Note: the PDK is modified. The flow below ran on ASAP7 with modified .lib files, in which the cells' delays, pin capacitances and power were randomly rescaled. The results are therefore not those of the original ASAP7. The other PDK files (.lef, .gds, wire RC) are unchanged.

$ cat config.mk
export PLATFORM = asap7
export DESIGN_NAME = id_ex_stage_reg
export DESIGN_NICKNAME = d
export VERILOG_FILES = /design/src/rtl/rv32i_pkg.sv /design/src/rtl/load_use_detect.sv /design/src/rtl/id_ex_stage_reg.sv
export SDC_FILE = /design/constraint.sdc
export NUM_CORES = 1
export LEC_CHECK = 0
export BC_NLDM_LIB_FILES = /design/modified/asap7sc7p5t_AO_RVT_FF_nldm_211120.lib /design/modified/asap7sc7p5t_INVBUF_RVT_FF_nldm_220122.lib /design/modified/asap7sc7p5t_OA_RVT_FF_nldm_211120.lib /design/modified/asap7sc7p5t_SIMPLE_RVT_FF_nldm_211120.lib /design/modified/asap7sc7p5t_SEQ_RVT_FF_nldm_220123.lib
export BUFFER_PORTS_ARGS = -buffer_cell BUFx2_ASAP7_75t_R
export CELL_PAD_IN_SITES_DETAIL_PLACEMENT = 1
export CELL_PAD_IN_SITES_GLOBAL_PLACEMENT = 2
export CORE_ASPECT_RATIO = 1.25
export CORE_MARGIN = 1.5
export CORE_UTILIZATION = 32
export CORNER = BC
export CTS_CLUSTER_SIZE = 28
export DETAILED_ROUTE_END_ITERATION = 16
export GPL_TIMING_DRIVEN = 0
export PLACE_DENSITY = 0.8
export SLEW_MARGIN = 20
export SYNTH_ARGS = -nofsm -noshare
export SYNTH_HDL_FRONTEND = slang
export SYNTH_HIERARCHICAL = 1
export SYNTH_MINIMUM_KEEP_SIZE = 0
export SYNTH_SLANG_ARGS = --single-unit
$ cat constraint.sdc
# times in ps, capacitances in fF
create_clock -name clk -period 675 [get_ports clk]
set_clock_uncertainty 10 [all_clocks]
set_input_delay 135 -clock clk [delete_from_list [all_inputs] [get_ports clk]]
set_output_delay 135 -clock clk [all_outputs]
set_load 0.5 [all_outputs]
$ cat src/rtl/rv32i_pkg.sv
// Shared RV32I definitions: opcodes, ALU control encodings and the
// decode control bundle carried through the pipeline registers.
package rv32i_pkg;

   localparam logic [6:0] OP_R     = 7'b0110011;
   localparam logic [6:0] OP_I     = 7'b0010011;
   localparam logic [6:0] OP_LOAD  = 7'b0000011;
   localparam logic [6:0] OP_S     = 7'b0100011;
   localparam logic [6:0] OP_B     = 7'b1100011;
   localparam logic [6:0] OP_LUI   = 7'b0110111;
   localparam logic [6:0] OP_AUIPC = 7'b0010111;
   localparam logic [6:0] OP_JAL   = 7'b1101111;
   localparam logic [6:0] OP_JALR  = 7'b1100111;

   localparam logic [1:0] ULA_ADD   = 2'b00;
   localparam logic [1:0] ULA_SUB   = 2'b01;
   localparam logic [1:0] ULA_FUNCT = 2'b10;
   localparam logic [1:0] ULA_PASS  = 2'b11;

   localparam logic [1:0] SRC1_RS1  = 2'b00;
   localparam logic [1:0] SRC1_PC   = 2'b01;
   localparam logic [1:0] SRC1_ZERO = 2'b10;

   localparam logic [1:0] SRC2_RS2  = 2'b00;
   localparam logic [1:0] SRC2_IMM  = 2'b01;
   localparam logic [1:0] SRC2_FOUR = 2'b10;

   typedef struct packed {
      logic       mem_rd;
      logic       mem_wr;
      logic       reg_wr;
      logic       mux_reg_wr;
      logic [1:0] ula_op;
      logic [1:0] alu_src1;
      logic [1:0] alu_src2;
      logic       jump;
      logic       branch;
      logic       jalr;
   } ctrl_t;

   // All-zero bundle: no register/memory write and no control transfer.
   localparam ctrl_t CTRL_NOP = '0;

endpackage

$ cat src/rtl/load_use_detect.sv
// Load-use hazard detector: decodes which source registers the ID
// instruction reads and compares them against a load sitting in EX.
module load_use_detect
   import rv32i_pkg::*;
(
   input  logic [6:0] id_opcode,
   input  logic [4:0] id_rs1,
   input  logic [4:0] id_rs2,
   input  logic       ex_valid,
   input  logic       ex_mem_rd,
   input  logic [4:0] ex_rd,
   input  logic       flush_in,
   input  logic       hold_in,
   output logic       stall
);

   logic rs1_used;
   logic rs2_used;
   logic rs1_hit;
   logic rs2_hit;

   always_comb begin
      rs1_used = 1'b0;
      rs2_used = 1'b0;
      case (id_opcode)
         OP_R, OP_S, OP_B: begin
            rs1_used = 1'b1;
            rs2_used = 1'b1;
         end
         OP_I, OP_LOAD, OP_JALR: begin
            rs1_used = 1'b1;
         end
         default: begin
            rs1_used = 1'b0;
            rs2_used = 1'b0;
         end
      endcase
   end

   assign rs1_hit = rs1_used & (id_rs1 == ex_rd);
   assign rs2_hit = rs2_used & (id_rs2 == ex_rd);

   // x0 is never a real producer, so a load to x0 cannot create a hazard.
   assign stall = ex_valid & ex_mem_rd & (ex_rd != 5'd0)
                & (rs1_hit | rs2_hit) & ~flush_in & ~hold_in;

endmodule

$ cat src/rtl/id_ex_stage_reg.sv
// ID/EX pipeline register with load-use bubble insertion, flush,
// downstream hold and a saturating bubble counter.
module id_ex_stage_reg
   import rv32i_pkg::*;
#(
   parameter int XLEN  = 32,
   parameter int CNT_W = 16
) (
   input  logic             clk,
   input  logic             rst,
   input  logic [6:0]       id_opcode,
   input  logic             id_mem_rd,
   input  logic             id_mem_wr,
   input  logic             id_reg_wr,
   input  logic             id_mux_reg_wr,
   input  logic [1:0]       id_ula_op,
   input  logic [1:0]       id_alu_src1,
   input  logic [1:0]       id_alu_src2,
   input  logic             id_jump,
   input  logic             id_branch,
   input  logic             id_jalr,
   input  logic [XLEN-1:0]  id_pc,
   input  logic [XLEN-1:0]  id_rs1_val,
   input  logic [XLEN-1:0]  id_rs2_val,
   input  logic [XLEN-1:0]  id_imm,
   input  logic [4:0]       id_rs1,
   input  logic [4:0]       id_rs2,
   input  logic [4:0]       id_rd,
   input  logic [2:0]       id_funct3,
   input  logic             id_funct7b5,
   input  logic             hold_in,
   input  logic             flush_in,
   output logic             ex_mem_rd,
   output logic             ex_mem_wr,
   output logic             ex_reg_wr,
   output logic             ex_mux_reg_wr,
   output logic [1:0]       ex_ula_op,
   output logic [1:0]       ex_alu_src1,
   output logic [1:0]       ex_alu_src2,
   output logic             ex_jump,
   output logic             ex_branch,
   output logic             ex_jalr,
   output logic [XLEN-1:0]  ex_pc,
   output logic [XLEN-1:0]  ex_rs1_val,
   output logic [XLEN-1:0]  ex_rs2_val,
   output logic [XLEN-1:0]  ex_imm,
   output logic [4:0]       ex_rs1,
   output logic [4:0]       ex_rs2,
   output logic [4:0]       ex_rd,
   output logic [2:0]       ex_funct3,
   output logic             ex_funct7b5,
   output logic             ex_valid,
   output logic             load_use_stall,
   output logic [CNT_W-1:0] bubble_cnt
);

   ctrl_t             id_ctrl;
   ctrl_t             ctrl_q, ctrl_d;
   logic              valid_q, valid_d;
   logic [XLEN-1:0]   pc_q, pc_d;
   logic [XLEN-1:0]   rs1_val_q, rs1_val_d;
   logic [XLEN-1:0]   rs2_val_q, rs2_val_d;
   logic [XLEN-1:0]   imm_q, imm_d;
   logic [4:0]        rs1_q, rs1_d;
   logic [4:0]        rs2_q, rs2_d;
   logic [4:0]        rd_q, rd_d;
   logic [2:0]        funct3_q, funct3_d;
   logic              funct7b5_q, funct7b5_d;
   logic [CNT_W-1:0]  cnt_q, cnt_d;
   logic              stall;

   assign id_ctrl = '{
      mem_rd:     id_mem_rd,
      mem_wr:     id_mem_wr,
      reg_wr:     id_reg_wr,
      mux_reg_wr: id_mux_reg_wr,
      ula_op:     id_ula_op,
      alu_src1:   id_alu_src1,
      alu_src2:   id_alu_src2,
      jump:       id_jump,
      branch:     id_branch,
      jalr:       id_jalr
   };

   load_use_detect u_lud (
      .id_opcode (id_opcode),
      .id_rs1    (id_rs1),
      .id_rs2    (id_rs2),
      .ex_valid  (valid_q),
      .ex_mem_rd (ctrl_q.mem_rd),
      .ex_rd     (rd_q),
      .flush_in  (flush_in),
      .hold_in   (hold_in),
      .stall     (stall)
   );

   always_comb begin
      ctrl_d     = ctrl_q;
      valid_d    = valid_q;
      pc_d       = pc_q;
      rs1_val_d  = rs1_val_q;
      rs2_val_d  = rs2_val_q;
      imm_d      = imm_q;
      rs1_d      = rs1_q;
      rs2_d      = rs2_q;
      rd_d       = rd_q;
      funct3_d   = funct3_q;
      funct7b5_d = funct7b5_q;
      cnt_d      = cnt_q;
      if (!hold_in) begin
         // Datapath is don't-care under a bubble, so always load it.
         pc_d       = id_pc;
         rs1_val_d  = id_rs1_val;
         rs2_val_d  = id_rs2_val;
         imm_d      = id_imm;
         rs1_d      = id_rs1;
         rs2_d      = id_rs2;
         rd_d       = id_rd;
         funct3_d   = id_funct3;
         funct7b5_d = id_funct7b5;
         if (flush_in) begin
            ctrl_d  = CTRL_NOP;
            valid_d = 1'b0;
         end else if (stall) begin
            ctrl_d  = CTRL_NOP;
            valid_d = 1'b0;
            if (cnt_q != '1) cnt_d = cnt_q + 1'b1;
         end else begin
            ctrl_d  = id_ctrl;
            valid_d = 1'b1;
         end
      end
   end

   always_ff @(posedge clk or posedge rst) begin
      if (rst) begin
         ctrl_q     <= CTRL_NOP;
         valid_q    <= 1'b0;
         pc_q       <= '0;
         rs1_val_q  <= '0;
         rs2_val_q  <= '0;
         imm_q      <= '0;
         rs1_q      <= '0;
         rs2_q      <= '0;
         rd_q       <= '0;
         funct3_q   <= '0;
         funct7b5_q <= 1'b0;
         cnt_q      <= '0;
      end else begin
         ctrl_q     <= ctrl_d;
         valid_q    <= valid_d;
         pc_q       <= pc_d;
         rs1_val_q  <= rs1_val_d;
         rs2_val_q  <= rs2_val_d;
         imm_q      <= imm_d;
         rs1_q      <= rs1_d;
         rs2_q      <= rs2_d;
         rd_q       <= rd_d;
         funct3_q   <= funct3_d;
         funct7b5_q <= funct7b5_d;
         cnt_q      <= cnt_d;
      end
   end

   assign ex_mem_rd      = ctrl_q.mem_rd;
   assign ex_mem_wr      = ctrl_q.mem_wr;
   assign ex_reg_wr      = ctrl_q.reg_wr;
   assign ex_mux_reg_wr  = ctrl_q.mux_reg_wr;
   assign ex_ula_op      = ctrl_q.ula_op;
   assign ex_alu_src1    = ctrl_q.alu_src1;
   assign ex_alu_src2    = ctrl_q.alu_src2;
   assign ex_jump        = ctrl_q.jump;
   assign ex_branch      = ctrl_q.branch;
   assign ex_jalr        = ctrl_q.jalr;
   assign ex_pc          = pc_q;
   assign ex_rs1_val     = rs1_val_q;
   assign ex_rs2_val     = rs2_val_q;
   assign ex_imm         = imm_q;
   assign ex_rs1         = rs1_q;
   assign ex_rs2         = rs2_q;
   assign ex_rd          = rd_q;
   assign ex_funct3      = funct3_q;
   assign ex_funct7b5    = funct7b5_q;
   assign ex_valid       = valid_q;
   assign load_use_stall = stall;
   assign bubble_cnt     = cnt_q;

endmodule
$ cat asap7_excerpts/config.mk
# Some lines of asap7/config.mk
# A value set with ?= is a default, which the design's own settings replace.
export DONT_USE_CELLS          = *x1p*_ASAP7* *xp*_ASAP7*
export DONT_USE_CELLS          += SDF* ICG*
export IO_PLACER_H             ?= M4
export IO_PLACER_V             ?= M5
export PLACE_DENSITY ?= 0.60
export MIN_ROUTING_LAYER       ?= M2
export MIN_CLK_ROUTING_LAYER   ?= M4
export MAX_ROUTING_LAYER       ?= M7
$ cat asap7_excerpts/tech.lef
# Some lines of asap7/lef/asap7_tech_1x_201209.lef
LAYER M1
  TYPE ROUTING ;
  DIRECTION VERTICAL ;
  PITCH 0.036 ;
  WIDTH 0.018 ;
END M1
LAYER M2
  TYPE ROUTING ;
  DIRECTION HORIZONTAL ;
  WIDTH 0.018 ;
  PITCH 0.045 0.036 ;
END M2
LAYER M3
  TYPE ROUTING ;
  DIRECTION VERTICAL ;
  PITCH 0.036 ;
  WIDTH 0.018 ;
END M3
LAYER M4
  TYPE ROUTING ;
  DIRECTION HORIZONTAL ;
  PITCH 0.048 ;
  WIDTH 0.024 ;
END M4
LAYER M5
  TYPE ROUTING ;
  DIRECTION VERTICAL ;
  PITCH 0.048 ;
  WIDTH 0.024 ;
END M5
LAYER M6
  TYPE ROUTING ;
  DIRECTION HORIZONTAL ;
  PITCH 0.064 ;
  WIDTH 0.032 ;
END M6
LAYER M7
  TYPE ROUTING ;
  DIRECTION VERTICAL ;
  PITCH 0.064 ;
  WIDTH 0.032 ;
  TYPE ROUTING ;
  DIRECTION VERTICAL ;
END M7
# Some lines of asap7/lef/asap7sc7p5t_28_R_1x_220121a.lef
SITE asap7sc7p5t
  CLASS CORE ;
  SIZE 0.054 BY 0.270 ;
END asap7sc7p5t
$ cat asap7_excerpts/setRC.tcl
# Some lines of asap7/setRC.tcl
# kohm/um and fF/um, for estimates until the routed wires are extracted.
set_layer_rc -layer M2 -resistance 4.62311E-02 -capacitance 1.84542E-01
set_layer_rc -layer M3 -resistance 3.63251E-02 -capacitance 1.53955E-01
set_layer_rc -layer M4 -resistance 2.03083E-02 -capacitance 1.89434E-01
set_layer_rc -layer M5 -resistance 1.93005E-02 -capacitance 1.71593E-01
set_layer_rc -layer M6 -resistance 1.18619E-02 -capacitance 1.76146E-01
set_layer_rc -layer M7 -resistance 1.25311E-02 -capacitance 1.47030E-01
set_wire_rc -signal -resistance 3.23151E-02 -capacitance 1.73323E-01
set_wire_rc -clock -resistance 5.13971E-02 -capacitance 1.44549E-01
$ cat asap7_excerpts/modified/cells.lib
/* Modified .lib (not the original ASAP7 values) */
/* Excerpt of the modified library that the flow read. It holds, for a selection of cell families,
   the type with the most total area after synthesis (run 1). It also covers part of the worst setup
   path after synthesis (run 1). Delay tables are given for some arcs of that path, cut to the rows
   and columns near its slews and loads. Where several tables fit an arc's edges, the slowest sets
   its delay; tables that set no delay on this path are left out. Further tables are examples, with
   their first few index points only. All files have the units and conditions of the first. Other
   cells, attributes and tables are omitted. */
/* /design/modified/asap7sc7p5t_AO_RVT_FF_nldm_211120.lib (modified) */
library (asap7sc7p5t_AO_RVT_FF_nldm_211120) {
  delay_model : table_lookup;
  capacitive_load_unit (1,ff);
  leakage_power_unit : "1pW";
  time_unit : "1ps";
  voltage_unit : "1V";
  nom_voltage : 0.77;
  lu_table_template (delay_template_7x7_x1) {
    variable_1 : input_net_transition;
    variable_2 : total_output_net_capacitance;
  }
  cell (AO32x1_ASAP7_75t_R) {
    area : 0.11664;
    leakage_power () {
      value : 38.9037;
    }
    pin (Y) {
      direction : output;
      function : "(A1 * A2 * A3) + (B1 * B2)";
    }
    pin (A1) {
      direction : input;
      capacitance : 0.528136;
      rise_capacitance : 0.523481;
      fall_capacitance : 0.528136;
    }
    pin (A2) {
      direction : input;
      capacitance : 0.44625;
      rise_capacitance : 0.44625;
      fall_capacitance : 0.443069;
    }
    pin (A3) {
      direction : input;
      capacitance : 0.491576;
      rise_capacitance : 0.491576;
      fall_capacitance : 0.48814;
    }
    pin (B1) {
      direction : input;
      capacitance : 0.461614;
      rise_capacitance : 0.460901;
      fall_capacitance : 0.461614;
    }
    pin (B2) {
      direction : input;
      capacitance : 0.420935;
      rise_capacitance : 0.420935;
      fall_capacitance : 0.416057;
    }
  }
  cell (AOI21x1_ASAP7_75t_R) {
    area : 0.11664;
    pin (Y) {
      direction : output;
      function : "(!A1 * !B) + (!A2 * !B)";
      timing () {
        related_pin : "A2";
        timing_sense : negative_unate;
        timing_type : combinational;
        cell_rise (delay_template_7x7_x1) {
          index_1 ("10, 20");
          index_2 ("2.88, 5.76");
          values ( \
            "24.7006, 37.2702", \
            "28.8322, 41.526" \
          );
        }
      }
    }
    pin (A1) {
      direction : input;
      capacitance : 1.1778;
      rise_capacitance : 1.16212;
      fall_capacitance : 1.1778;
    }
    pin (A2) {
      direction : input;
      capacitance : 1.03528;
      rise_capacitance : 1.0344;
      fall_capacitance : 1.03528;
    }
    pin (B) {
      direction : input;
      capacitance : 1.17954;
      rise_capacitance : 1.17954;
      fall_capacitance : 1.17717;
    }
  }
}
/* /design/modified/asap7sc7p5t_INVBUF_RVT_FF_nldm_220122.lib (modified) */
library (asap7sc7p5t_INVBUF_RVT_FF_nldm_211120) {
  lu_table_template (delay_template_7x7_x1) {
    variable_1 : input_net_transition;
    variable_2 : total_output_net_capacitance;
  }
  cell (BUFx2_ASAP7_75t_R) {
    area : 0.0729;
    leakage_power () {
      value : 47.8382;
    }
    pin (Y) {
      direction : output;
      function : "A";
      timing () {
        related_pin : "A";
        timing_sense : positive_unate;
        timing_type : combinational;
        cell_rise (delay_template_7x7_x1) {
          index_1 ("5, 10, 20");
          index_2 ("1.44, 2.88, 5.76");
          values ( \
            "12.5763, 14.8429, 18.862", \
            "14.0875, 16.3483, 20.3698", \
            "16.7655, 19.0122, 23.0235" \
          );
        }
      }
    }
    pin (A) {
      direction : input;
      capacitance : 0.617435;
      rise_capacitance : 0.617435;
      fall_capacitance : 0.617075;
    }
  }
  cell (INVx1_ASAP7_75t_R) {
    area : 0.04374;
    leakage_power () {
      value : 26.7453;
    }
    pin (Y) {
      direction : output;
      function : "!A";
      timing () {
        related_pin : "A";
        timing_sense : negative_unate;
        timing_type : combinational;
        cell_fall (delay_template_7x7_x1) {
          index_1 ("40, 80");
          index_2 ("1.44, 2.88, 5.76, 11.52");
          values ( \
            "14.5787, 20.9376, 30.5199, 45.8157", \
            "18.508, 26.9035, 39.9021, 59.3992" \
          );
        }
      }
    }
    pin (A) {
      direction : input;
      capacitance : 0.670042;
      rise_capacitance : 0.670004;
      fall_capacitance : 0.670042;
    }
  }
}
/* /design/modified/asap7sc7p5t_OA_RVT_FF_nldm_211120.lib (modified) */
library (asap7sc7p5t_OA_RVT_FF_nldm_211120) {
  lu_table_template (delay_template_7x7_x1) {
    variable_1 : input_net_transition;
    variable_2 : total_output_net_capacitance;
  }
  power_lut_template (power_template_7x7_x1) {
    variable_1 : input_transition_time;
    variable_2 : total_output_net_capacitance;
  }
  cell (OA21x2_ASAP7_75t_R) {
    area : 0.10206;
    leakage_power () {
      value : 59.1965;
    }
    pin (Y) {
      direction : output;
      function : "(A1 * B) + (A2 * B)";
      timing () {
        related_pin : "A1";
        timing_sense : positive_unate;
        timing_type : combinational;
        cell_rise (delay_template_7x7_x1) {
          index_1 ("5, 10");
          index_2 ("1.44, 2.88, 5.76");
          values ( \
            "16.8847, 19.6166, 24.2962", \
            "18.4624, 21.195, 25.8709" \
          );
        }
      }
      internal_power () {
        related_pin : "B";
        when : "(!A1 * A2)";
        rise_power (power_template_7x7_x1) {
          index_1 ("5, 10, 20");
          index_2 ("1.44, 2.88, 5.76");
          values ( \
            "0.19899, 0.208199, 0.218461", \
            "0.193583, 0.202181, 0.212988", \
            "0.189224, 0.195377, 0.199166" \
          );
        }
      }
    }
    pin (A1) {
      direction : input;
      capacitance : 0.717294;
      rise_capacitance : 0.707739;
      fall_capacitance : 0.717294;
    }
    pin (A2) {
      direction : input;
      capacitance : 0.752248;
      rise_capacitance : 0.752248;
      fall_capacitance : 0.752168;
    }
    pin (B) {
      direction : input;
      capacitance : 0.738132;
      rise_capacitance : 0.738132;
      fall_capacitance : 0.729932;
    }
  }
}
/* /design/modified/asap7sc7p5t_SIMPLE_RVT_FF_nldm_211120.lib (modified) */
library (asap7sc7p5t_SIMPLE_RVT_FF_nldm_250407) {
  lu_table_template (delay_template_7x7) {
    variable_1 : input_net_transition;
    variable_2 : total_output_net_capacitance;
  }
  power_lut_template (power_template_7x7) {
    variable_1 : input_transition_time;
    variable_2 : total_output_net_capacitance;
  }
  cell (AND2x2_ASAP7_75t_R) {
    area : 0.08748;
    cell_leakage_power : 59.4032;
    leakage_power () {
      value : 59.4032;
    }
    pin (Y) {
      direction : output;
      function : "(A * B)";
      timing () {
        related_pin : "A";
        timing_sense : positive_unate;
        timing_type : combinational;
        cell_rise (delay_template_7x7) {
          index_1 ("5, 10");
          index_2 ("1.44, 2.88");
          values ( \
            "23.4557, 27.472", \
            "25.0213, 29.0338" \
          );
        }
      }
    }
    pin (A) {
      direction : input;
      capacitance : 0.571182;
      rise_capacitance : 0.571182;
      fall_capacitance : 0.559778;
    }
    pin (B) {
      direction : input;
      capacitance : 0.582781;
      rise_capacitance : 0.5819;
      fall_capacitance : 0.582781;
    }
  }
  cell (NAND2x1_ASAP7_75t_R) {
    area : 0.08748;
    cell_leakage_power : 56.9578;
    leakage_power () {
      value : 56.9578;
    }
    pin (Y) {
      direction : output;
      function : "(!A) + (!B)";
      timing () {
        related_pin : "A";
        timing_sense : negative_unate;
        timing_type : combinational;
        cell_rise (delay_template_7x7) {
          index_1 ("5, 10");
          index_2 ("0.72, 1.44, 2.88");
          values ( \
            "10.9345, 13.7577, 19.2455", \
            "13.2455, 16.0856, 21.6108" \
          );
        }
      }
      internal_power () {
        related_pin : "B";
        rise_power (power_template_7x7) {
          index_1 ("5, 10, 20");
          index_2 ("0.72, 1.44, 2.88");
          values ( \
            "0.269352, 0.294488, 0.317488", \
            "0.245665, 0.267473, 0.29284", \
            "0.237291, 0.250337, 0.267841" \
          );
        }
      }
    }
    pin (A) {
      direction : input;
      capacitance : 1.29478;
      rise_capacitance : 1.29478;
      fall_capacitance : 1.25437;
    }
    pin (B) {
      direction : input;
      capacitance : 1.29666;
      rise_capacitance : 1.29473;
      fall_capacitance : 1.29666;
    }
  }
  cell (NOR3x2_ASAP7_75t_R) {
    area : 0.2916;
    cell_leakage_power : 57.2142;
    leakage_power () {
      value : 57.2142;
    }
    pin (Y) {
      direction : output;
      function : "(!A * !B * !C)";
      timing () {
        related_pin : "A";
        timing_sense : negative_unate;
        timing_type : combinational;
        cell_rise (delay_template_7x7) {
          index_1 ("5, 10, 20");
          index_2 ("1.44, 2.88");
          values ( \
            "11.7744, 15.3347", \
            "14.1293, 17.7059", \
            "17.1001, 21.7945" \
          );
        }
      }
    }
    pin (A) {
      direction : input;
      capacitance : 3.97364;
      rise_capacitance : 3.97364;
      fall_capacitance : 3.95923;
    }
    pin (B) {
      direction : input;
      capacitance : 3.88455;
      rise_capacitance : 3.74872;
      fall_capacitance : 3.88455;
    }
    pin (C) {
      direction : input;
      capacitance : 3.60568;
      rise_capacitance : 3.45914;
      fall_capacitance : 3.60568;
    }
  }
  cell (OR4x1_ASAP7_75t_R) {
    area : 0.10206;
    cell_leakage_power : 47.1202;
    leakage_power () {
      value : 47.1202;
    }
    pin (Y) {
      direction : output;
      function : "(A) + (B) + (C) + (D)";
      timing () {
        related_pin : "C";
        timing_sense : positive_unate;
        timing_type : combinational;
        cell_fall (delay_template_7x7) {
          index_1 ("20, 40, 80");
          index_2 ("2.88, 5.76");
          values ( \
            "54.6327, 66.9164", \
            "59.5036, 71.918", \
            "67.0632, 79.7336" \
          );
        }
      }
    }
    pin (A) {
      direction : input;
      capacitance : 0.873717;
      rise_capacitance : 0.873717;
      fall_capacitance : 0.871655;
    }
    pin (B) {
      direction : input;
      capacitance : 0.816148;
      rise_capacitance : 0.800852;
      fall_capacitance : 0.816148;
    }
    pin (C) {
      direction : input;
      capacitance : 0.814404;
      rise_capacitance : 0.797556;
      fall_capacitance : 0.814404;
    }
    pin (D) {
      direction : input;
      capacitance : 0.838489;
      rise_capacitance : 0.820171;
      fall_capacitance : 0.838489;
    }
  }
  cell (OR5x1_ASAP7_75t_R) {
    area : 0.11664;
    pin (Y) {
      direction : output;
      function : "(A) + (B) + (C) + (D) + (E)";
      timing () {
        related_pin : "D";
        timing_sense : positive_unate;
        timing_type : combinational;
        cell_fall (delay_template_7x7) {
          index_1 ("5, 10, 20, 40, 80, 160");
          index_2 ("0.72, 1.44");
          values ( \
            "48.0739, 52.9948", \
            "49.5206, 54.4444", \
            "52.0833, 57.0068", \
            "56.4078, 61.3761", \
            "62.323, 67.4453", \
            "71.8733, 77.2438" \
          );
        }
      }
    }
    pin (A) {
      direction : input;
      capacitance : 0.754562;
      rise_capacitance : 0.754562;
      fall_capacitance : 0.75203;
    }
    pin (B) {
      direction : input;
      capacitance : 0.694896;
      rise_capacitance : 0.679742;
      fall_capacitance : 0.694896;
    }
    pin (C) {
      direction : input;
      capacitance : 0.69223;
      rise_capacitance : 0.676341;
      fall_capacitance : 0.69223;
    }
    pin (D) {
      direction : input;
      capacitance : 0.69277;
      rise_capacitance : 0.675647;
      fall_capacitance : 0.69277;
    }
    pin (E) {
      direction : input;
      capacitance : 0.746993;
      rise_capacitance : 0.728779;
      fall_capacitance : 0.746993;
    }
  }
  cell (TIEHIx1_ASAP7_75t_R) {
    area : 0.04374;
    cell_leakage_power : 0.683228;
    leakage_power () {
      value : 0.683228;
    }
    pin (H) {
      direction : output;
      function : "1";
    }
  }
  cell (XOR2x2_ASAP7_75t_R) {
    area : 0.16038;
    cell_leakage_power : 86.746;
    leakage_power () {
      value : 86.746;
    }
    pin (Y) {
      direction : output;
      function : "(A * !B) + (!A * B)";
      timing () {
        related_pin : "B";
        timing_sense : negative_unate;
        timing_type : combinational;
        when : "A";
        cell_fall (delay_template_7x7) {
          index_1 ("5, 10");
          index_2 ("1.44, 2.88");
          values ( \
            "22.0147, 24.4707", \
            "23.0687, 25.5263" \
          );
        }
      }
    }
    pin (A) {
      direction : input;
      capacitance : 1.06553;
      rise_capacitance : 0.983029;
      fall_capacitance : 1.06553;
    }
    pin (B) {
      direction : input;
      capacitance : 1.15746;
      rise_capacitance : 1.15746;
      fall_capacitance : 1.15046;
    }
  }
}
/* /design/modified/asap7sc7p5t_SEQ_RVT_FF_nldm_220123.lib (modified) */
library (asap7sc7p5t_SEQ_RVT_FF_nldm_220123) {
  lu_table_template (delay_template_7x7) {
    variable_1 : input_net_transition;
    variable_2 : total_output_net_capacitance;
  }
  power_lut_template (passive_power_template_7x1) {
    variable_1 : input_transition_time;
  }
  cell (DFFASRHQNx1_ASAP7_75t_R) {
    area : 0.37908;
    leakage_power () {
      value : 152.537;
    }
    pin (QN) {
      direction : output;
      function : "IQN";
      timing () {
        related_pin : "CLK";
        timing_sense : non_unate;
        timing_type : rising_edge;
        cell_rise (delay_template_7x7) {
          index_1 ("5, 10, 20");
          index_2 ("0.72, 1.44, 2.88");
          values ( \
            "47.6576, 52.2138, 59.734", \
            "49.6121, 54.1813, 61.7051", \
            "53.1052, 57.6749, 65.198" \
          );
        }
      }
    }
    pin (CLK) {
      direction : input;
      capacitance : 0.608814;
      rise_capacitance : 0.608814;
      fall_capacitance : 0.608579;
      internal_power () {
        when : "(!D * !RESETN * !SETN * !QN)";
        rise_power (passive_power_template_7x1) {
          index_1 ("5, 10, 20");
          values ( \
            "0.331155, 0.326363, 0.321722" \
          );
        }
      }
    }
    pin (D) {
      direction : input;
      capacitance : 0.754349;
      rise_capacitance : 0.754349;
      fall_capacitance : 0.750818;
    }
    pin (RESETN) {
      direction : input;
      capacitance : 0.97152;
      rise_capacitance : 0.97152;
      fall_capacitance : 0.968367;
    }
    pin (SETN) {
      direction : input;
      capacitance : 1.409;
      rise_capacitance : 1.40615;
      fall_capacitance : 1.409;
    }
    ff (IQN,IQNN) {
      clear : "!SETN";
      clocked_on : "CLK";
      next_state : "!D";
      preset : "!RESETN";
    }
  }
}
# results with the modified .lib
; Use of the excerpt's cells after synthesis (run 1)
[synth_cell_usage]
columns = lib_cell, count, area_um2
row1 = DFFASRHQNx1, 177, 67.097
row2 = OA21x2, 152, 15.513
row3 = NAND2x1, 152, 13.297
row4 = INVx1, 181, 7.917
row5 = BUFx2, 36, 2.624
row6 = AO32x1, 13, 1.516
row7 = XOR2x2, 9, 1.443
row8 = OR4x1, 9, 0.919
row9 = OR5x1, 6, 0.700
row10 = NOR3x2, 1, 0.292
row11 = AND2x2, 2, 0.175
row12 = AOI21x1, 1, 0.117
row13 = TIEHIx1, 1, 0.044
row14 = other types (14), 37, 4.520
row15 = total, 777, 116.173

; Cell delays on the worst setup path before layout (run 1)
; No wires, ideal clock.
[synth_path_start]
path_type = input to register
port_arrival_ps = 135.0
[synth_path_arcs]
columns = lib_cell, arc, edge_in_out, input_slew_ps, fanout, load_cap_fF, arc_delay_ps
row1 = XOR2x2, B->Y, rise->fall, 0.0, 1, 0.69, 19.7
row2 = OR5x1, D->Y, fall->fall, 8.0, 1, 0.84, 49.8
row3 = OR4x1, D->Y, fall->fall, 18.6, 1, 1.04, 44.7
row4 = AOI21x1, A2->Y, fall->rise, 17.9, 4, 3.04, 28.7
row5 = INVx1, A->Y, rise->fall, 42.6, 7, 4.36, 26.4
row6 = OR4x1, C->Y, fall->fall, 33.6, 7, 5.34, 68.5
row7 = OR5x1, D->Y, fall->fall, 50.6, 1, 0.98, 59.8
row8 = XNOR2x2, B->Y, fall->rise, 21.0, 1, 0.75, 26.8
[synth_capture]
arrival_ps = 459.2
required_ps = 645.9
setup_slack_ps = 186.7

# results with the modified .lib
==> results of run 1 <==
==> cell usage in the layout, fill, tap and decap left out <==
cell,count
NOR3x2,1
XOR2x2,9
BUFx16f,4
XNOR2x2,8
OR3x4,1
INVx4,2
XOR2x1,1
NOR2x1,2
AND2x2,2
BUFx4,1
AOI21x1,1
BUFx6f,1
BUFx2,390
OA22x2,1
OR2x2,3
TIEHIx1,177
OA21x2,152
INVx1,180
OR3x1,7
BUFx10,16
XNOR2x1,2
OAI21x1,5
OR5x1,6
OR4x2,2
AO32x1,13
AO21x1,1
NAND2x1,152
OR3x2,2
INVx5,7
OR4x1,9
AO22x1,1
DFFASRHQNx1,177
BUFx4f,1
==> flip-flops by register name (all words and copies together), names as in the netlist, 2 cells and up <==
register / count
ex_funct3: 3
ex_rs2: 5
ex_rs1_val: 32
bubble_cnt: 16
ex_rs1: 5
ex_rd: 5
ex_pc: 32
ex_alu_src1: 2
ex_ula_op: 2
ex_alu_src2: 2
ex_imm: 32
ex_rs2_val: 32
==> kinds of logic after synthesis <==
logic type,after synthesis
AO/OA/AOI/OAI,174
XOR/XNOR,20
buffers and inverters,218
flip-flops,177
other,1
AND/OR/NAND/NOR,187
==> critical path, stage by stage (launching register included) <==
cell         delay [ps]
DFFASRHQNx1          60
INVx1                26
XOR2x2               31
OR5x1                52
OR4x1                46
AOI21x1              36
BUFx2                22
==> synth_stat cells (all sizes together), types with 2 or more instances <==
master / n / area, um^2
NOR2: 2 / 0.175
OR5: 6 / 0.700
OR2: 3 / 0.262
DFFASRHQN: 177 / 67.1
OR3: 10 / 0.948
XOR2: 10 / 1.62
INV: 181 / 7.92
XNOR2: 10 / 1.63
AND2: 2 / 0.175
OR4: 11 / 1.15
BUF: 37 / 2.77
AO32: 13 / 1.52
NAND2: 152 / 13.3
OAI21: 5 / 0.583
OA21: 152 / 15.5
==> per-layer routing <==
layer  up-vias  routed length [um]  track usage
M1        3288                   -            -
M2        4764                1200        0.167
M3         580                1450        0.152
M4         190                 496       0.0612
M5           0                 293       0.0456
M6           0                   0            0
M7           -                   0            0
==> power groups by stage <==
stage | Sequential, mW | Combinational (mW) | Clock (mW)
finish | 0.381 | 0.173 | 0.315
global route | 0.383 | 0.185 | 0.334
CTS | 0.381 | 0.176 | 0.322
detailed placement | 0.389 | 0.175 | 0
global placement | 0.398 | 0.172 | 0
floorplan | 0.393 | 0.103 | 0
==> cell type report <==
| class | count | share of cell area |
|---|---|---|
| Sequential cell | 177 | 0.420 |
| Multi-Input combinational cell | 381 | 0.240 |
| Timing Repair Buffer | 352 | 0.167 |
| Inverter | 181 | 0.0498 |
| Tie cell | 177 | 0.0484 |
| Tap cell | 156 | 0.0285 |
| Clock buffer | 24 | 0.0245 |
| Buffer | 37 | 0.0173 |
| Clock inverter | 8 | 0.00502 |
==> final timing paths <==
check	from	to	cells after the start
setup reg to reg	ex_rd[0]	bubble_cnt[11]	9
hold / removal	bubble_cnt[15]	bubble_cnt[15]	1
max in group asynchronous	rst	ex_imm[5]	4
hold reg to reg	bubble_cnt[15]	bubble_cnt[15]	1
min in group asynchronous	rst	ex_mux_reg_wr	2
setup / recovery	ex_rd[0]	load_use_stall	6
==> per-stage QoR <==
step	power, mW	hold slack [ps]	util	setup WS (ps)
after floorplan	0.497	40.1	-	88.1
after global placement	0.569	42.6	0.429	-49.2
after detailed placement	0.564	42.6	0.433	127
after CTS	0.879	43.0	0.446	183
after global routing	0.901	45.3	0.446	174
final	0.868	42.9	0.446	190
==> flow_metrics.tcl, run 1 <==
set metrics [dict create \
    hold_buffers 0 \
    grt_overflow 0 \
    syn2layout_area_growth_pct 37.6 \
    final_cells 1493 \
    yosysSeqAreaShare 0.578 \
    wl_um 3440 \
    die_h_um 24.3 \
    setup_viol 0 \
    power_density_nw_per_um2 5430 \
    fin_area_um2 160 \
    grt_pass1_vias 8588 \
    synth-xor-area-share 0.0280 \
    arrival_ps 340 \
    num_rows 78 \
    status "completed" \
    worstSetupEndpointType "output pin" \
    cts_sinks 177 \
    antenna_cells 0 \
    async_flop_share 1.00 \
    crit_fanout 4 \
    vdd_drop_max_v 0.00161 \
    internal_power_uw 579 \
    cts_setup_buffers 0 \
    cts_max_path_buffers 2 \
    synth.avg_cell_area_um2 0.150 \
    antenna_left 0 \
    fmax_mhz 2060 \
    viasPerCell 5.91 \
    synth-main-ff-cell "DFFASRHQNx1" \
    grt_first_pass_wirelength_um 5140 \
    startpoint_type "register" \
    seq_area_um2 67.1 \
    dr.pass1.iters 4 \
    core-area_um2 358 \
    pwr-share-comb 0.200 \
    p_leak_nw 51.5 \
    ctsResizeCount 0 \
    drt_iter0_drc 248 \
    io_buffers 348 \
    post_synth_fa_ha_maj_area_fraction 0 \
    crit_required_ps 530 \
    placed_cell_area_um2 155 \
    dpl.cell_count 1461 \
    yosys_warnings 33 \
    p_clk_frac 0.362 \
    fill_cells 2414 \
    slew_violations 0 \
    multi_input_area_um2 38.3 \
    slew_headroom 0.656 \
    layout_worst_path_cycle_share 0.718 \
    cts_tree "built" \
    switching_share 0.333 \
    layout-drive-gt1-share 0.451 \
    clock_latency_ps 65 \
    routabilityCongestion 0.557 \
    drcViolationCount 0 \
    rsz0062_at_grt "false" \
    final_hold_viol_count 0 \
    wl_per_cell_um 2.30 \
    nNetsFinal 1495 \
    synthSimpleGateAreaFrac 0.146 \
    seqPwrFrac 0.438 \
    hold_path_class "reg2reg" \
    worstMarginPinSlew_ps 110 \
    synth-compound-area-share 0.156 \
    synth_comb_area_leader "compound AO/OA/AOI/OAI gates" \
    switching_power_uw 289 \
    yosysUniqueCellTypes 27 \
    clockRootBuffer "BUFx4" \
    fin_crit_ps 485 \
    grt_use_total 0.0852 \
    grt_max_degree 47 \
    pin_count 349 \
    reg2reg_slack_ps 192 \
    ys_ff_latch 177 \
    cts_made_buffers 17 \
    max_cap_viol_count 0 \
    start_util 0.324 \
    clk_pin_slew_worst_paths_ps 16 \
    dieWidth_um 20.0 \
    setup_tns_ps 0 \
    vias 8822 \
    dpl.hpwl_um 2780 \
    worstSetupPathType "reg2out" \
    die-area_um2 487 \
    htree_levels 4 \
    synthCells 777 \
    synthesis.area_um2 116 \
]
(Power assumes the default switching activity.)
==> inputs of run 2 (changes only) <==
Clock period 675 ps to 500 ps, I/O delays scaled along.
# results with the modified .lib
==> flow_metrics.tcl, run 2 (synthesized netlist as in run 1, its figures left out) <==
set metrics [dict create \
    pin_count 349 \
    reg2reg_slack_ps 16 \
    fill_cells 2397 \
    htree_levels 4 \
    worstMarginPinSlew_ps 181 \
    worstSetupEndpointType "register" \
    layout-drive-gt1-share 0.451 \
    dpl.hpwl_um 2760 \
    antenna_left 0 \
    fin_area_um2 161 \
    crit_path_cell_trace "INVx1 > XOR2x2 > OR5x1 > OR4x1 > AOI21x1 > INVx1 > OR4x1 > OR4x1 > XNOR2x2" \
    r2r_start "ex_rd[0]" \
    m3_usage 0.150 \
    hold_path_class "in2async" \
    grt_pass1_vias 8586 \
    setup_tns_ps 0 \
    placed_cell_area_um2 155 \
    dieWidth_um 20.0 \
    wl_m3_um 1430 \
    nNetsFinal 1494 \
    cts_max_path_buffers 2 \
    vias 8822 \
    arrival_ps 520 \
    crit_fanout 7 \
    r2r_cells 9 \
    startpoint_type "register" \
    critPathCapture "bubble_cnt[11]" \
    slew_headroom 0.433 \
    antenna_cells 0 \
    dr_wl_m4_um 446 \
    wl_um 3420 \
    cp-startpoint "ex_rd[0]" \
    hold_buffers 0 \
    grt_overflow 0 \
    wirelength_m2_um 1230 \
    layout_common_cells "BUFx2 (384), INVx1 (180), DFFASRHQNx1 (177), TIEHIx1 (177)" \
    core-area_um2 358 \
    ctsResizeCount 0 \
    grt_max_degree 64 \
    drt_iter0_drc 171 \
    grt_first_pass_wirelength_um 5110 \
    multi_input_area_um2 38.3 \
    clockRootBuffer "BUFx4" \
    layout_worst_path_cycle_share 0.967 \
    r2r-end "bubble_cnt[11]" \
    slew_violations 0 \
    clock_latency_ps 67 \
    top_usage_layer "M2" \
    worstSetupPathType "reg2reg" \
    p_leak_nw 51.6 \
    cts_tree "built" \
    seq_area_um2 67.1 \
    cts_setup_buffers 0 \
    routabilityCongestion 0.552 \
    crit_required_ps 536 \
    setup_viol 0 \
    cts_sinks 177 \
    whs_ps 25.3 \
    dr.pass1.iters 4 \
    viasPerCell 5.91 \
    use_m2 0.171 \
    crit_slowest_cell "OR4x1" \
    start_util 0.324 \
    syn2layout_area_growth_pct 38.6 \
    cts_made_buffers 17 \
    num_rows 78 \
    finalPower_mw 1.19 \
    cp_common_cell "OR4x1" \
    fmax_mhz 2070 \
    status "completed" \
    wl_per_cell_um 2.29 \
    io_buffers 348 \
    die-area_um2 487 \
    grtUsagem4 0.0553 \
    final_core_util 0.449 \
    rsz0062_at_grt "false" \
    fin_crit_ps 484 \
    crit_path_max_incr_delay_ps 76 \
    final_common_cell "BUFx2" \
    power_density_nw_per_um2 7400 \
    final_hold_viol_count 0 \
    max_cap_viol_count 0 \
    vdd_drop_max_v 0.00224 \
    die_h_um 24.3 \
    grt_use_total 0.0846 \
    drcViolationCount 0 \
    clk_pin_slew_worst_paths_ps 19 \
]
## run 2: cell types whose count changed in the layout (fill, tap and decap cells not counted)
cell / before / now
BUFx2: 390 / 384
CKINVDCx8: 0 / 1
INVx6: 0 / 2
INVx3: 0 / 1
INVx5: 7 / 1
INVx4: 2 / 4
BUFx4f: 1 / 2
CKINVDCx5p33: 0 / 4
CKINVDCx6p67: 0 / 1
BUFx16f: 4 / 3
## run 2: how the worst min path moves through the flow
stage	startpoint	to	slack (ps)
after CTS	rst	ex_mem_wr	25
after global placement	bubble_cnt[15]	bubble_cnt[15]	44
after detailed placement	bubble_cnt[15]	bubble_cnt[15]	44
after global routing	rst	ex_mux_reg_wr	23
after floorplan	bubble_cnt[15]	bubble_cnt[15]	40
final	rst	ex_mux_reg_wr	25
## run 2: power by group
group	total, mW	internal, mW	leakage [nW]	switching (mW)
Clock	0.445	0.190	2.78	0.256
Combinational	0.233	0.113	31.8	0.120
Sequential	0.514	0.480	17.0	0.0338
Total	1.19	0.783	51.6	0.409
## run 2: layout make-up
| class | instances | area share |
|---|---|---|
| Clock inverter | 13 | 0.0161 |
| Multi-Input combinational cell | 381 | 0.238 |
| Buffer | 37 | 0.0172 |
| Clock buffer | 19 | 0.0224 |
| Sequential cell | 177 | 0.417 |
| Tap cell | 156 | 0.0283 |
| Timing Repair Buffer | 351 | 0.164 |
| Inverter | 181 | 0.0496 |
| Tie cell | 177 | 0.0481 |
## run 2: per-layer routing
metal  up-vias  share of wire
M1        3286              -
M2        4776           0.36
M3         567           0.42
M4         193           0.13
M5           0          0.093
M6           0              0
M7           -              0
## run 2: stage by stage
stage	worst slack, ps	cells
after floorplan	46.7	953
after global placement	-6.07	1457
after detailed placement	-4.28	1460
after CTS	17.5	1492
after global routing	3.42	1492
final	16.4	1492
## run 2: worst max-delay path, delay by kind of cell (launching register included)
kind	cells	cell delay, ps
AND/OR/NAND/NOR	4	235
flip-flops	1	60
buffers and inverters	2	60
XOR/XNOR	2	59
AO/OA/AOI/OAI	1	36
==> inputs of run 3 (changes only) <==
Settings changed: CORE_MARGIN 1.5 to not set.
# results with the modified .lib
==> flow_metrics.tcl, run 3 (synthesized netlist as in run 1, its figures left out) <==
set metrics [dict create \
    status "completed" \
    wirelength_m2_um 1140 \
    cts_sinks 177 \
    worstSetupPathType "reg2reg" \
    switching_power_uw 401 \
    finalPower_mw 1.18 \
    startpoint_type "register" \
    routabilityCongestion 0.552 \
    r2r-end "bubble_cnt[11]" \
    viasPerCell 5.85 \
    crit_required_ps 537 \
    p_clk_frac 0.369 \
    reg2reg_slack_ps 22 \
    crit_path_max_incr_delay_ps 76 \
    grt_overflow 0 \
    pin_count 349 \
    cp.depth 9 \
    slew_headroom 0.556 \
    fin_crit_ps 478 \
    grt_max_degree 54 \
    pwr-share-comb 0.196 \
    wl_m3_um 1430 \
    crit_fanout 7 \
    start_util 0.324 \
    dr_wl_m4_um 442 \
    antenna_left 0 \
    final_hold_viol_count 0 \
    rsz0062_at_grt "false" \
    power_density_nw_per_um2 7390 \
    critPathCapture "bubble_cnt[11]" \
    dpl.hpwl_um 2620 \
    cts_max_path_buffers 2 \
    grt_pass1_vias 8863 \
    drt_iter0_drc 134 \
    switching_share 0.339 \
    final_core_util 0.446 \
    r2r_start "ex_rd[0]" \
    critPathBufInv 2 \
    worst_slack_ps 21.6 \
    nNetsFinal 1494 \
    core-area_um2 358 \
    ctsResizeCount 0 \
    io_buffers 348 \
    grt_use_total 0.0905 \
    layout-drive-gt1-share 0.451 \
    final_common_cell "BUFx2" \
    max_cap_viol_count 0 \
    worstMarginPinSlew_ps 142 \
    internal_power_uw 781 \
    clockRootBuffer "BUFx4" \
    hold_buffers 0 \
    clock_latency_ps 66 \
    cp_common_cell "OR4x1" \
    clk_pin_slew_worst_paths_ps 15 \
    setup_viol 0 \
    layout_common_cells "BUFx2 (385), INVx1 (180), DFFASRHQNx1 (177), TIEHIx1 (177)" \
    worstSetupEndpointType "register" \
    arrival_ps 516 \
    fmax_mhz 2090 \
    cts_made_buffers 17 \
    antenna_cells 0 \
    vias 8733 \
    die-area_um2 444 \
    p_leak_nw 51.5 \
    dr.pass1.iters 4 \
    hold_path_class "in2async" \
    wl_per_cell_um 2.19 \
    vdd_drop_max_v 0.00224 \
    die_h_um 23.3 \
    cts_setup_buffers 0 \
    drcViolationCount 0 \
    num_rows 78 \
    cts_tree "built" \
    cp-startpoint "ex_rd[0]" \
    syn2layout_area_growth_pct 37.6 \
    pre_cts_slack_ps -10.4 \
    layout_worst_path_cycle_share 0.957 \
    crit_slowest_cell "OR4x1" \
    wl_um 3270 \
    cp_top_family "simple AND/OR/NAND/NOR gates" \
    grt_first_pass_wirelength_um 4960 \
    r2r_cells 9 \
    slew_violations 0 \
    htree_levels 4 \
    seqPwrFrac 0.435 \
    crit_path_cell_trace "INVx1 > XOR2x2 > OR5x1 > OR4x1 > AOI21x1 > INVx1 > OR4x1 > OR4x1 > XNOR2x2" \
    dieWidth_um 19.0 \
]
run 3: routing by layer:
metal / up-vias / part of all wire / track usage
M4: 188 / 0.14 / 0.0575
M3: 552 / 0.44 / 0.168
M7: - / 0 / 0
M1: 3284 / - / -
M5: 0 / 0.077 / 0.0451
M6: 0 / 0 / 0
M2: 4709 / 0.35 / 0.179
run 3: worst reg2reg max path, stage delays in order, from the launching register on:
cell and delay, ps:
DFFASRHQNx1 60, INVx1 24, XOR2x2 30, OR5x1 51, OR4x1 45, AOI21x1 35, INVx1 35, OR4x1 77
OR4x1 64, XNOR2x2 30
run 3: worst min path at each step:
stage / endpoint / slack, ps / cells past startpoint
floorplan: bubble_cnt[15] / 40 / 1
global placement: bubble_cnt[15] / 45 / 1
detailed placement: bubble_cnt[15] / 45 / 1
CTS: ex_rs1_val[8] / 29 / 2
global route: ex_rs1_val[8] / 25 / 2
finish: ex_rs1_val[4] / 30 / 2
run 3: area by class of cell:
cell class                      count  area [um^2]
Clock inverter                     12         1.36
Tap cell                          156         4.55
Multi-Input combinational cell    381         38.3
Timing Repair Buffer              351         26.3
Inverter                          181         7.99
Tie cell                          177         7.74
Clock buffer                       20         3.67
Buffer                             37         2.77
Sequential cell                   177         67.1
Fill cell                        2401          198
run 3: stage by stage:
step	instances	instance area [um^2]	hold WS, ps	TNS, ps
global route	1492	160	25.3	0
detailed placement	1460	155	45.5	-19.8
floorplan	953	124	40.1	0
CTS	1492	160	28.6	0
finish	1492	160	29.7	0
global placement	1457	154	44.8	-14.7
run 3: power by group through the flow:
stage,registers (mW),logic (mW),clock network (mW)
after floorplan,0.525,0.140,0
after global placement,0.530,0.230,0
after detailed placement,0.525,0.235,0
after CTS,0.514,0.236,0.445
after global routing,0.517,0.247,0.460
final,0.514,0.232,0.436
